File: src/rtl/serial_cascade_comparator_if.sv
// Handshake bundle for the serial cascade comparator: operand/seed input channel,
// result output channel and progress status.
interface serial_cascade_comparator_if #(
    parameter int WIDTH = 9
);
    localparam int NSLICE = WIDTH / 3;
    localparam int IDXW   = (NSLICE > 1) ? $clog2(NSLICE) : 1;

    logic             in_valid;
    logic             in_ready;
    logic [WIDTH-1:0] a;
    logic [WIDTH-1:0] b;
    logic             cas_l;
    logic             cas_e;
    logic             cas_g;
    logic             out_valid;
    logic             out_ready;
    logic             lt;
    logic             et;
    logic             gt;
    logic             busy;
    logic [IDXW-1:0]  slice_idx;

    modport master (
        output in_valid, a, b, cas_l, cas_e, cas_g, out_ready,
        input  in_ready, out_valid, lt, et, gt, busy, slice_idx
    );

    modport slave (
        input  in_valid, a, b, cas_l, cas_e, cas_g, out_ready,
        output in_ready, out_valid, lt, et, gt, busy, slice_idx
    );
endinterface

File: src/rtl/serial_cascade_comparator.sv
// Multi-cycle unsigned magnitude comparator: one 3-bit slice per clock, LSB first,
// with the registered slice result fed back as the cascade input of the next slice.
module serial_cascade_comparator #(
    parameter int WIDTH = 9
) (
    input logic                     clk,
    input logic                     rst,
    serial_cascade_comparator_if.slave bus
);
    localparam int NSLICE = WIDTH / 3;
    localparam int IDXW   = (NSLICE > 1) ? $clog2(NSLICE) : 1;
    localparam logic [IDXW-1:0] LAST_IDX = IDXW'(NSLICE - 1);

    typedef enum logic [1:0] {
        ST_IDLE = 2'b00,
        ST_RUN  = 2'b01,
        ST_DONE = 2'b10
    } state_t;

    state_t           state_r;
    logic [WIDTH-1:0] a_r;
    logic [WIDTH-1:0] b_r;
    logic [2:0]       res_r;
    logic [IDXW-1:0]  slice_idx_r;
    logic             in_ready_r;
    logic             busy_r;
    logic             out_valid_r;
    logic             lt_r;
    logic             et_r;
    logic             gt_r;
    logic [2:0]       res_next_s;

    // One 3-bit comparator stage: a differing slice overrides the cascade, equal passes it on.
    function automatic logic [2:0] slice_cmp(input logic [2:0] sa, input logic [2:0] sb,
                                             input logic [2:0] casc);
        logic [2:0] r;
        if (sa > sb) begin
            r = 3'b001;
        end else if (sa < sb) begin
            r = 3'b100;
        end else begin
            r = casc;
        end
        return r;
    endfunction

    // Operands are shifted right each RUN cycle, so the active slice always sits in bits [2:0].
    always_comb begin
        res_next_s = slice_cmp(a_r[2:0], b_r[2:0], res_r);
    end

    // Control FSM, operand shifters, cascade register and all registered outputs.
    always_ff @(posedge clk) begin
        if (rst) begin
            state_r     <= ST_IDLE;
            a_r         <= '0;
            b_r         <= '0;
            res_r       <= 3'b000;
            slice_idx_r <= '0;
            in_ready_r  <= 1'b1;
            busy_r      <= 1'b0;
            out_valid_r <= 1'b0;
            lt_r        <= 1'b0;
            et_r        <= 1'b0;
            gt_r        <= 1'b0;
        end else begin
            case (state_r)
                ST_IDLE: begin
                    if (bus.in_valid && in_ready_r) begin
                        a_r         <= bus.a;
                        b_r         <= bus.b;
                        res_r       <= {bus.cas_l, bus.cas_e, bus.cas_g};
                        slice_idx_r <= '0;
                        in_ready_r  <= 1'b0;
                        busy_r      <= 1'b1;
                        state_r     <= ST_RUN;
                    end else begin
                        state_r     <= ST_IDLE;
                    end
                end
                ST_RUN: begin
                    a_r   <= a_r >> 3'd3;
                    b_r   <= b_r >> 3'd3;
                    res_r <= res_next_s;
                    if (slice_idx_r == LAST_IDX) begin
                        slice_idx_r <= '0;
                        busy_r      <= 1'b0;
                        out_valid_r <= 1'b1;
                        lt_r        <= res_next_s[2];
                        et_r        <= res_next_s[1];
                        gt_r        <= res_next_s[0];
                        state_r     <= ST_DONE;
                    end else begin
                        slice_idx_r <= slice_idx_r + IDXW'(1);
                    end
                end
                ST_DONE: begin
                    if (bus.out_ready) begin
                        out_valid_r <= 1'b0;
                        in_ready_r  <= 1'b1;
                        state_r     <= ST_IDLE;
                    end else begin
                        state_r     <= ST_DONE;
                    end
                end
                default: begin
                    // Unreachable encoding: fall back to a clean idle.
                    slice_idx_r <= '0;
                    in_ready_r  <= 1'b1;
                    busy_r      <= 1'b0;
                    out_valid_r <= 1'b0;
                    state_r     <= ST_IDLE;
                end
            endcase
        end
    end

    assign bus.in_ready  = in_ready_r;
    assign bus.busy      = busy_r;
    assign bus.out_valid = out_valid_r;
    assign bus.lt        = lt_r;
    assign bus.et        = et_r;
    assign bus.gt        = gt_r;
    assign bus.slice_idx = slice_idx_r;
endmodule

File: src/flat_wrapper.sv
// flat-port wrapper written by rule: the top's interface ports become plain ports
module serial_cascade_comparator_flat 
#(
    parameter int WIDTH = 9
)
  (clk, rst, bus_in_valid, bus_a, bus_b, bus_cas_l, bus_cas_e, bus_cas_g, bus_out_ready, bus_in_ready, bus_out_valid, bus_lt, bus_et, bus_gt, bus_busy, bus_slice_idx);
  serial_cascade_comparator_if #(.WIDTH(WIDTH)) bus_i ();
  input logic clk;
  input logic rst;
  input wire logic [$bits(bus_i.in_valid)-1:0] bus_in_valid;
  input wire logic [$bits(bus_i.a)-1:0] bus_a;
  input wire logic [$bits(bus_i.b)-1:0] bus_b;
  input wire logic [$bits(bus_i.cas_l)-1:0] bus_cas_l;
  input wire logic [$bits(bus_i.cas_e)-1:0] bus_cas_e;
  input wire logic [$bits(bus_i.cas_g)-1:0] bus_cas_g;
  input wire logic [$bits(bus_i.out_ready)-1:0] bus_out_ready;
  output wire logic [$bits(bus_i.in_ready)-1:0] bus_in_ready;
  output wire logic [$bits(bus_i.out_valid)-1:0] bus_out_valid;
  output wire logic [$bits(bus_i.lt)-1:0] bus_lt;
  output wire logic [$bits(bus_i.et)-1:0] bus_et;
  output wire logic [$bits(bus_i.gt)-1:0] bus_gt;
  output wire logic [$bits(bus_i.busy)-1:0] bus_busy;
  output wire logic [$bits(bus_i.slice_idx)-1:0] bus_slice_idx;
  assign bus_i.in_valid = bus_in_valid;
  assign bus_i.a = bus_a;
  assign bus_i.b = bus_b;
  assign bus_i.cas_l = bus_cas_l;
  assign bus_i.cas_e = bus_cas_e;
  assign bus_i.cas_g = bus_cas_g;
  assign bus_i.out_ready = bus_out_ready;
  assign bus_in_ready = bus_i.in_ready;
  assign bus_out_valid = bus_i.out_valid;
  assign bus_lt = bus_i.lt;
  assign bus_et = bus_i.et;
  assign bus_gt = bus_i.gt;
  assign bus_busy = bus_i.busy;
  assign bus_slice_idx = bus_i.slice_idx;
  serial_cascade_comparator #(.WIDTH(WIDTH)) u_core (.clk(clk), .rst(rst), .bus(bus_i));
endmodule
File: config.mk
export PLATFORM = asap7
export DESIGN_NAME = serial_cascade_comparator_flat
export DESIGN_NICKNAME = d
export VERILOG_FILES = /design/src/rtl/serial_cascade_comparator_if.sv /design/src/rtl/serial_cascade_comparator.sv /design/src/flat_wrapper.sv
export SDC_FILE = /design/constraint.sdc
export NUM_CORES = 1
export LEC_CHECK = 0
export ABC_AREA = 1
export BUFFER_PORTS_ARGS = -buffer_cell BUFx4_ASAP7_75t_R
export CORE_MARGIN = 3
export CORE_UTILIZATION = 25
export CORNER = WC
export DETAILED_ROUTE_END_ITERATION = 8
export GPL_ROUTABILITY_DRIVEN = 0
export PLACE_DENSITY = 0.44
export SLEW_MARGIN = 20
export SYNTH_ARGS = -nofsm -noshare
export SYNTH_HDL_FRONTEND = slang
export SYNTH_SLANG_ARGS = --single-unit
File: constraint.sdc
# times in ps, capacitances in fF
create_clock -name clk -period 762 [get_ports clk]
set_input_delay 152.4 -clock clk [delete_from_list [all_inputs] [get_ports clk]]
set_output_delay 152.4 -clock clk [all_outputs]
set_load 1 [all_outputs]
Yosys cells after proc, flatten, opt, wreduce, memory -nomap -nowiden --
Cells that the tools add are included.
Word-level totals: bits in registers 31, bits of input ports 25, output and inout bits 8
Cells by class: $add $sub $neg 1, order comparisons 2, equal/unequal tests 6, mux-type cells 24, bitwise logic cells 3, reduce and logical (&&, ||, !) cells 9
Operators by type and width (number):
- 9-bit case mux with 2 select lines | 2
- 9-bit 2-to-1 mux | 2
- 2-bit case mux with 3 select lines | 2
- 3-bit 2-to-1 mux | 3
- 1-bit case mux with 3 select lines | 3
- 3-bit AND reduction | 3
- 2-bit 2-to-1 mux | 4
- 1-bit 2-to-1 mux | 7
- 3-bit case mux with 2 select lines | 1
- 2-bit AND reduction | 3
- 2-bit == test, second input constant | 2
- 2-bit by 1-bit inequality test with 1-bit output, second input constant | 2
- 3-bit greater-than comparator | 1
- 3-bit less-than comparator | 1
- 1-bit NOT | 3
- 2-bit by 1-bit adder with 2-bit output, second input constant | 1
- 2-bit by 1-bit == test with 1-bit output, second input constant | 1
- 2-bit logical NOT | 1
- 2-bit inequality test, second input constant | 1
- 2-bit nonzero test | 1
- 1-bit logical AND | 1

Longest topological paths before layout --
Gate-level depths: netlist of run 1.
word-level depth 4, gate-level depth with buffers 7, mapped depth without buffers 7

Least setup slack after synthesis of run 1 --
No wires, ideal clock.
path kind input to register, start input port rst, end register u_core.a_r[1], arrival time 314.7 ps, required time 733.8 ps, path slack 419.0 ps, stages 4, cell sequence INVx1 -> BUFx2 -> OA21x2 -> OA21x2
RTL lines:
- from (decl) | RTL line flat_wrapper.sv:9 | input logic rst;
- to (signal assigned) | RTL line serial_cascade_comparator.sv:70 | a_r <= bus.a;
- to (signal assigned) | RTL line serial_cascade_comparator.sv:82 | a_r <= a_r >> 3'd3;
- to (decl) | RTL line serial_cascade_comparator.sv:21 | logic [WIDTH-1:0] a_r;

Worst setup path in the final report of run 1 --
start register u_core.state_r[1], end register u_core.a_r[2]
Between the ends: cells in the longest elaborated chain, start to end 3, elaborated cells between the ends (all ways) 6, those cells by class 2 x eq/ne; 1 x mux; 3 x reduce/logical
RTL lines:
- from (decl) | RTL line serial_cascade_comparator.sv:20 | state_t state_r;
- from (signal assigned) | RTL line serial_cascade_comparator.sv:55 | state_r <= ST_IDLE;
- from (signal assigned) | RTL line serial_cascade_comparator.sv:76 | state_r <= ST_RUN;
- from (signal assigned) | RTL line serial_cascade_comparator.sv:78 | state_r <= ST_IDLE;
- 2-bit by 1-bit == test with 1-bit output / 2-bit logical NOT (equally long branches) | RTL line serial_cascade_comparator.sv:67 | case (state_r)
- 2-bit nonzero test (no line) / 2-bit by 1-bit inequality test with 1-bit output (equally long branches)
- 2-bit AND reduction (no line)
Parallel ways exist; a longest one is shown, timed or not. A chain may end at the register's enable or synchronous reset.

==> flow_summary.yaml, run 1 <==
outcome:
  status: "finished, final reports clean"
critical_path:
  cp-start-kind: "flop"
  arrival_ps: 546
  crit_type: "reg -> reg"
  slowest_stage: "DFFHQNx1"
  cp.required_ps: 835
  setup.worst_path.end: "u_core.a_r[2]"
  reg2reg_to: "u_core.a_r[2]"
  reg2reg_depth: 7
  regToRegSetupSlack_ps: 290
  rr_startpoint: "u_core.state_r[1]"
  crit_fanout: 18
  path_cells: "INVx1 > NOR2x1 > INVx1 > BUFx2 > NOR2x1 > AO21x1 > OA21x2"
  crit_start: "u_core.state_r[1]"
  critPathMaxStageDelay_ps: 136
  worst_setup_path_end_kind: "flop"
routing:
  drtIter0Drc: 23
  viasPerCell: 5.40
  first_pass_iters: 2
  wire_per_inst_um: 1.71
  ant_nets: 0
  drc: 0
  drt_wl_total_um: 499
  via_count: 1577
min_path:
  hold_class: "reg -> reg"
run:
  maxCapViolations: 0
global_routing:
  grt_usage: 0.0257
  grt_pass1_wl_um: 791
  grt_max_degree: 29
  grt-ovfl-total: 0
  grt_pass1_vias: 1583
power_and_ir_drop:
  switching_share: 0.348
  vdd_drop_max_mv: 0.880
  p_leak_nw: 341
  p_clk_frac: 0.188
  switchingPower_mw: 0.0422
  internal_power_mw: 0.0787
  p_per_area_nw_per_um2: 4210
  power_mw: 0.121
  seqPwrFrac: 0.444
  pwr-share-comb: 0.368
timing:
  slew-limit-headroom: 0.392
  setup_viol: 0
  hold_viol: 0
  finalCriticalPeriod_ps: 472
  fin_skew_ps: 5.97
  setup-tns-final_ps: 0
  slew_viol_final: 0
  fmaxAchievable_mhz: 2120
  rsz0062_at_grt: "false"
  fin_crit_sh: 0.620
  worst_pin_slew_ps: 194
die:
  start_util: 0.259
  io_pins: 33
  die_y_um: 15.7
  die_x_um: 15.7
  rows: 35
  coreArea_um2: 91.3
  die_area_um2: 247
logic_synthesis:
  syn_area_per_cell_um2: 0.124
  synth-xor-area-share: 0
  ys.flop_type: "DFFHQNx1"
  async_flop_share: 0
  synthAdderAreaFrac: 0
  synth_most_common_cell: "DFFHQNx1"
  synth_cell_types: 24
  yosys-top-cells-count: "31 x DFFHQNx1, 30 x INVx1, 25 x OA21x2, 19 x AO21x1, 14 x AOI21x1"
  synthSimpleGateAreaFrac: 0.157
  yosys_warnings: 1
  synth_cells: 191
  synth_comb_area_leader: "compound AO/OA/AOI/OAI gates"
  synth_compound_area_frac: 0.364
  yosysTopAreaCellShare: 0.382
  syn_area_um2: 23.7
  synth_seq_cells: 31
  synth_top_area_cell: "DFFHQNx1"
  synth_seq_area_share: 0.382
  syn-num-nets: 216
  synth_area_leaders: "DFFHQNx1 38%, OA21x2 11%, AO21x1 7.0%"
clocking:
  hold_buffers: 0
  clock_latency_ps: 74
  path_clk_slew_ps: 46
  root_buffer: "BUFx2"
  cts.path.max_buffers: 2
  numCtsBuffers: 5
  cts_setup_buffers: 0
  h-tree-depth: 2
  cts-resized-gates: 0
  cts_tree: "done"
  cts.sinks: 31
layout:
  final_cell_count_no_fill: 292
  n_fill_cell: 453
  final_layout_size_suffix_gt1_frac: 0.365
  diodes: 0
  layout.nets: 246
  area_growth_pct: 21.6
placement:
  portBuffers: 32
  hpwl_um: 404
  dpl.cell_count: 284
worst max-delay path: cells and delay by family, from the launching register on:
family          cells  cell delay, ps
buf+inv             3             186
flops               1             136
simple gates        2              73
compound gates      2              73
cell families after synthesis:
group           count (synthesis)
compound gates                 79
simple gates                   40
buf+inv                        41
flops                          31
sequential cells by signal, summed over array words and instances, names as in the netlist, 2 cells and up:
| register | count |
|---|---|
| u_core.a_r | 9 |
| u_core.b_r | 9 |
| u_core.res_r | 3 |
| u_core.bus.slice_idx | 2 |
| u_core.state_r | 2 |
final cells by class:
type | count | area (µm²) | share of cell area
repair buffers | 33 | 3.34 | 0.116
well taps | 70 | 2.04 | 0.0709
clock buffers | 8 | 0.671 | 0.0233
inverters | 31 | 1.39 | 0.0481
multi-input cells | 119 | 12.3 | 0.428
flip-flops and latches | 31 | 9.04 | 0.314
routing by layer:
layer / track usage / vias up / routed length, µm
M1: - / 696 / -
M2: 0.0472 / 808 / 186
M3: 0.0484 / 44 / 225
M4: 0.0181 / 29 / 51
M5: 0.0130 / 0 / 36
M6: 0 / 0 / 0
M7: 0 / - / 0
worst min-delay path by stage:
stage	to	start	cells past startpoint
2_1_floorplan	u_core.bus.busy	u_core.bus.busy	1
3_3_place_gp	u_core.bus.busy	u_core.bus.busy	1
3_5_place_dp	u_core.bus.busy	u_core.bus.busy	1
4_1_cts	u_core.bus.busy	u_core.bus.busy	1
5_1_grt	u_core.bus.busy	u_core.bus.busy	1
6_report	u_core.bus.busy	u_core.bus.busy	1
metrics by stage:
step / util / hold slack, ps / worst slack (ps) / cell area [µm²]
finish: 0.315 / 90.9 / 290 / 28.8
global route: 0.315 / 95.8 / 265 / 28.8
CTS: 0.315 / 91.7 / 283 / 28.8
detailed placement: 0.308 / 89.9 / 291 / 28.1
global placement: 0.308 / 91.8 / 297 / 28.1
floorplan: - / 83.4 / 419 / 23.7
power by group through the flow:
stage	combinational, mW	sequential [mW]	clock [mW]
6_report	0.0446	0.0539	0.0227
4_1_cts	0.0454	0.0540	0.0234
3_3_place_gp	0.0454	0.0557	0
2_1_floorplan	0.0400	0.0547	0
5_1_grt	0.0478	0.0544	0.0247
3_5_place_dp	0.0453	0.0556	0
layout by cell type (no fill, tap or decap):
cell / count
BUFx4f: 2
INVx3: 1
AOI221x1: 1
NAND3x1: 2
OR2x2: 3
AO21x1: 19
NAND2x2: 1
OA211x2: 2
AO22x1: 6
NAND2x1: 5
AOI22x1: 2
OAI21x1: 6
AND2x2: 7
INVx1: 30
AND3x1: 9
DFFHQNx1: 31
OAI22x1: 3
NOR2x1: 13
AO21x2: 1
BUFx4: 32
OA21x2: 25
BUFx2: 7
AOI21x1: 14
Power figures use the tool's default switching activity.
==> inputs of run 2 (changes only) <==
- ABC_AREA: 1 -> 0
- PLACE_DENSITY: 0.44 -> 0.45
- clock period: 762 -> 405 ps (I/O delays scaled with it)
==> run 2 against run 1 <==
Count of clock-buffer cells in the layout unchanged. Critical path depth decreased by 3. Register-to-register slack got worse by 250 ps. Sequential share of layout area increased by 0.57 points. Final cell count decreased by 7.2%. Critical endpoint is now u_core.a_r[7]. Largest power group unchanged.
==> flow_summary.yaml, run 2 <==
clocking:
  numCtsBuffers: 5
  clock_latency_ps: 76
  hold_buffers: 0
  cts_setup_buffers: 0
  cts-resized-gates: 0
  cts.sinks: 31
  root_buffer: "BUFx2"
  h-tree-depth: 2
  cts.path.max_buffers: 2
  path_clk_slew_ps: 48
  cts_tree: "done"
routing:
  dr_wl_m3_um: 206
  wire_per_inst_um: 1.80
  drc: 0
  drtIter0Drc: 36
  via_count: 1552
  m4_length_um: 47
  ant_nets: 0
  viasPerCell: 5.73
  wl_m2_um: 183
  drt_wl_total_um: 488
  first_pass_iters: 3
run:
  maxCapViolations: 0
critical_path:
  regToRegSetupSlack_ps: 37
  path_cells: "AND2x2 > AND3x1 > AO22x1 > AND2x2"
  critPathMaxStageDelay_ps: 132
  worst-path-buf-inv: 0
  cpMostUsedCell: "AND2x2"
  worst_setup_path_end_kind: "flop"
  crit_family: "simple AND/OR/NAND/NOR gates"
  cp.required_ps: 460
  crit_fanout: 11
  slowest_stage: "DFFHQNx1"
  crit_type: "reg -> reg"
  arrival_ps: 423
  rr_startpoint: "u_core.state_r[1]"
  reg2reg_depth: 4
  cp-start-kind: "flop"
  reg2reg_to: "u_core.a_r[7]"
  crit_start: "u_core.state_r[1]"
power_and_ir_drop:
  internal_power_mw: 0.123
  p_leak_nw: 316
  switchingPower_mw: 0.0483
  p_per_area_nw_per_um2: 6070
  seqPwrFrac: 0.492
  p_clk_frac: 0.264
  pwr-share-comb: 0.244
  switching_share: 0.281
  vdd_drop_max_mv: 1.41
min_path:
  hp-start: "bus_out_ready"
  holdPathStages: 3
  hold_class: "in -> reg"
  min_to: "u_core.state_r[1]"
timing:
  setup_viol: 0
  worst_pin_slew_ps: 164
  rsz0062_at_grt: "false"
  fin_crit_sh: 0.910
  slew_viol_final: 0
  fin_skew_ps: 9.34
  setup-tns-final_ps: 0
  finalCriticalPeriod_ps: 368
  slew-limit-headroom: 0.489
  hold_viol: 0
  fmaxAchievable_mhz: 2710
logic_synthesis:
  synth_seq_area_share: 0.397
  synth_cell_types: 29
  synth_most_common_cell: "DFFHQNx1"
  yosysTopAreaCellShare: 0.397
  ys.flop_type: "DFFHQNx1"
  synth_cells: 167
  syn-num-nets: 192
  syn_area_per_cell_um2: 0.136
  syn_area_um2: 22.7
  async_flop_share: 0
  synth_area_leaders: "DFFHQNx1 40%, AOI211x1 11%, OA211x2 8.2%"
  yosys-top-cells-count: "31 x DFFHQNx1, 22 x INVx1, 16 x NAND2x1, 16 x OA211x2, 14 x AOI211x1"
  synth_top_area_cell: "DFFHQNx1"
  yosys_warnings: 1
  synth_seq_cells: 31
placement:
  portBuffers: 32
  dpl_cell_area_um2: 27.6
  hpwl_um: 394
layout:
  seq_area_um2: 9.04
  layout_commonest_cell: "BUFx4"
  fin_util: 0.324
  area_growth_pct: 24.3
  final_cell_area_um2: 28.3
  multi_input_comb_area_um2: 11.6
  final_layout_size_suffix_gt1_frac: 0.424
  final_cell_mix: "32 x BUFx4, 31 x DFFHQNx1, 22 x INVx1"
  n_fill_cell: 431
  diodes: 0
  largestRegisters: "u_core.a_r (9), u_core.b_r (9), u_core.res_r (3)"
  layout.nets: 227
global_routing:
  grt_pass1_vias: 1521
  grt-ovfl-total: 0
  grt_pass1_wl_um: 770
  grt_usage: 0.0253
  grt_max_degree: 20
die:
  rows: 34
  die_x_um: 15.5
  coreArea_um2: 87.2
  die_y_um: 15.5
  start_util: 0.261
  die_area_um2: 241
  io_pins: 33
outcome:
  status: "finished, final reports clean"
==> run 2: through the flow <==
stage                     cells  hold WS (ps)  setup WS, ps  power [mW]
after floorplan             167          81.0          61.7       0.120
after global placement      263          84.2          46.2       0.130
after detailed placement    263          84.1          41.8       0.130
after CTS                   271          41.8          30.2       0.173
after global routing        271          39.0          19.0       0.178
final                       271          44.2          36.6       0.171
==> run 2: cells by family (layout without fill, tap and decap cells) <==
| kind of cell | count (synthesis) | in the layout | synth area share |
|---|---|---|---|
| compound gates | 59 | 59 | 0.343 |
| fa+ha+maj | 1 | 1 | 0.00577 |
| buf+inv | 36 | 72 | 0.0929 |
| flops | 31 | 31 | 0.397 |
| simple gates | 40 | 40 | 0.161 |
==> run 2: metal layers <==
layer  up-vias  part of all wire  GRT usage
M7           -                 0          0
M6           0                 0          0
M5           0              0.10     0.0199
M4          33             0.096     0.0155
M3          57              0.42     0.0425
M2         808              0.38     0.0481
M1         654                 -          -
==> run 2: worst max-delay path by stage <==
| stage | end | cells after the start |
|---|---|---|
| 2_1_floorplan | u_core.bus.et | 5 |
| 6_report | u_core.a_r[7] | 4 |
| 4_1_cts | u_core.b_r[0] | 5 |
| 3_5_place_dp | u_core.a_r[1] | 5 |
| 5_1_grt | u_core.a_r[2] | 5 |
| 3_3_place_gp | u_core.b_r[2] | 5 |
==> run 2: cell type report <==
| cell class | instances | share of cell area |
|---|---|---|
| Multi-Input combinational cell | 100 | 0.410 |
| Inverter | 25 | 0.0407 |
| Timing Repair Buffer | 39 | 0.134 |
| Sequential cell | 31 | 0.320 |
| Clock buffer | 8 | 0.0253 |
| Tap cell | 68 | 0.0701 |
==> run 2: worst reg2reg max path: cells and delay by family (launching register included) <==
kind            cells  stage delay (ps)
flops               1              132
compound gates      1               58
simple gates        3              158
==> run 2: power by group through the flow <==
stage	clock [mW]	combinational (mW)	sequential [mW]
floorplan	0	0.0331	0.0868
global placement	0	0.0423	0.0874
detailed placement	0	0.0424	0.0874
CTS	0.0464	0.0425	0.0845
global route	0.0483	0.0448	0.0849
finish	0.0453	0.0418	0.0844
==> inputs of run 3 (changes only) <==
- PLACE_DENSITY: 0.45 -> 0.41
==> run 3 against run 2 <==
Global-route usage grew 0.095 points. Die area unchanged. Via count increased by 0.13%. Largest cell class unchanged. Largest power group unchanged.
==> flow_summary.yaml, run 3 (same netlist as run 2, synthesis figures left out) <==
clocking:
  cts-resized-gates: 0
  h-tree-depth: 2
  numCtsBuffers: 5
  clock_latency_ps: 78
  cts_setup_buffers: 0
  path_clk_slew_ps: 53
  hold_buffers: 0
  root_buffer: "BUFx2"
  cts.path.max_buffers: 2
  cts.sinks: 31
  cts_tree: "done"
die:
  start_util: 0.261
  die_area_um2: 241
  io_pins: 33
  coreArea_um2: 87.2
  die_x_um: 15.5
  die_y_um: 15.5
  rows: 34
routing:
  viasPerCell: 5.78
  drt_wl_total_um: 514
  ant_nets: 0
  first_pass_iters: 4
  drc: 0
  m4_length_um: 39
  wire_per_inst_um: 1.91
  dr_wl_m3_um: 225
  via_count: 1554
  drtIter0Drc: 33
  wl_m2_um: 196
timing:
  slew-limit-headroom: 0.546
  slew_viol_final: 0
  rsz0062_at_grt: "false"
  holdWs_ps: 43.2
  fmaxAchievable_mhz: 2710
  finalCriticalPeriod_ps: 369
  fin_skew_ps: 8.92
  fin_crit_sh: 0.912
  setup-tns-final_ps: 0
  setup_viol: 0
  hold_viol: 0
  setup_slack_ps: 35.8
  worst_pin_slew_ps: 145
critical_path:
  slowest_stage: "DFFHQNx1"
  crit_fanout: 11
  cp-start-kind: "flop"
  critPathMaxStageDelay_ps: 116
  worst_setup_path_end_kind: "flop"
  cp.required_ps: 475
  crit_family: "flip-flops"
  path_cells: "INVx3 > AO21x1 > NAND2x1 > BUFx2 > AOI211x1"
  worst-path-buf-inv: 2
  arrival_ps: 439
  crit_type: "reg -> reg"
global_routing:
  grt_pass1_vias: 1522
  grt-ovfl-total: 0
  grt_usage: 0.0263
  grt_pass1_wl_um: 802
  grt_max_degree: 21
placement:
  dpl.cell_count: 261
  portBuffers: 32
  dp_worst_setup_slack_ps: 44.6
  hpwl_um: 423
  dpl_cell_area_um2: 27.4
layout:
  final_layout_size_suffix_gt1_frac: 0.418
  area_growth_pct: 26.8
  final_cell_count_no_fill: 269
  layout.nets: 225
  final_cell_mix: "32 x BUFx4, 31 x DFFHQNx1, 22 x INVx1"
  diodes: 0
  final_cell_area_um2: 28.8
  layout_commonest_cell: "BUFx4"
  largestRegisters: "u_core.a_r (9), u_core.b_r (9), u_core.res_r (3)"
power_and_ir_drop:
  vdd_drop_max_mv: 1.79
  internal_power_mw: 0.157
  pwr-share-comb: 0.198
  p_leak_nw: 332
  p_per_area_nw_per_um2: 7270
  p_clk_frac: 0.399
  switching_share: 0.248
  switchingPower_mw: 0.0519
  seqPwrFrac: 0.403
outcome:
  status: "finished, final reports clean"
min_path:
  hold_class: "in -> reg"
run:
  maxCapViolations: 0
-- run 3: cell count changes in the layout (fill, tap and decap cells not counted), sizes merged --
cell	change
BUF	-2
-- run 3: final timing paths --
path                     startpoint                 to  slack, ps  cells after the start
hold / removal        bus_out_ready  u_core.state_r[1]         43                      3
hold reg to reg       u_core.b_r[3]      u_core.b_r[3]         84                      1
setup reg to reg  u_core.state_r[0]      u_core.b_r[2]         36                      5
setup / recovery  u_core.state_r[0]      u_core.b_r[2]         36                      5
-- run 3: final cells by class --
| class | instances | area, µm² |
|---|---|---|
| clock buffer | 8 | 1.44 |
| fill | 436 | 58.4 |
| inverter | 25 | 1.15 |
| multi-input combinational | 100 | 11.6 |
| sequential | 31 | 9.04 |
| tap | 68 | 1.98 |
| timing repair buffer | 37 | 3.63 |
-- run 3: per-layer routing --
layer,up-vias,global-route usage
M7,-,0
M3,50,0.0468
M4,30,0.0138
M5,2,0.0192
M6,0,0
M2,822,0.0500
M1,650,-
-- run 3: per-stage QoR --
| step | util | power [mW] |
|---|---|---|
| 6_report | 0.331 | 0.210 |
| 5_1_grt | 0.331 | 0.217 |
| 4_1_cts | 0.331 | 0.212 |
| 3_5_place_dp | 0.314 | 0.130 |
| 3_3_place_gp | 0.314 | 0.129 |
| 2_1_floorplan | - | 0.120 |
-- run 3: worst register-to-register path: cells and delay by family, from the launching register on --
family | cells | stage delay [ps]
flops | 1 | 116
buf+inv | 2 | 103
compound gates | 2 | 81
simple gates | 1 | 62
-- run 3: power by group through the flow --
stage / combinational (mW) / sequential [mW] / clock [mW]
2_1_floorplan: 0.0331 / 0.0868 / 0
3_3_place_gp: 0.0416 / 0.0876 / 0
3_5_place_dp: 0.0420 / 0.0876 / 0
4_1_cts: 0.0421 / 0.0846 / 0.0849
5_1_grt: 0.0443 / 0.0851 / 0.0874
6_report: 0.0415 / 0.0846 / 0.0836
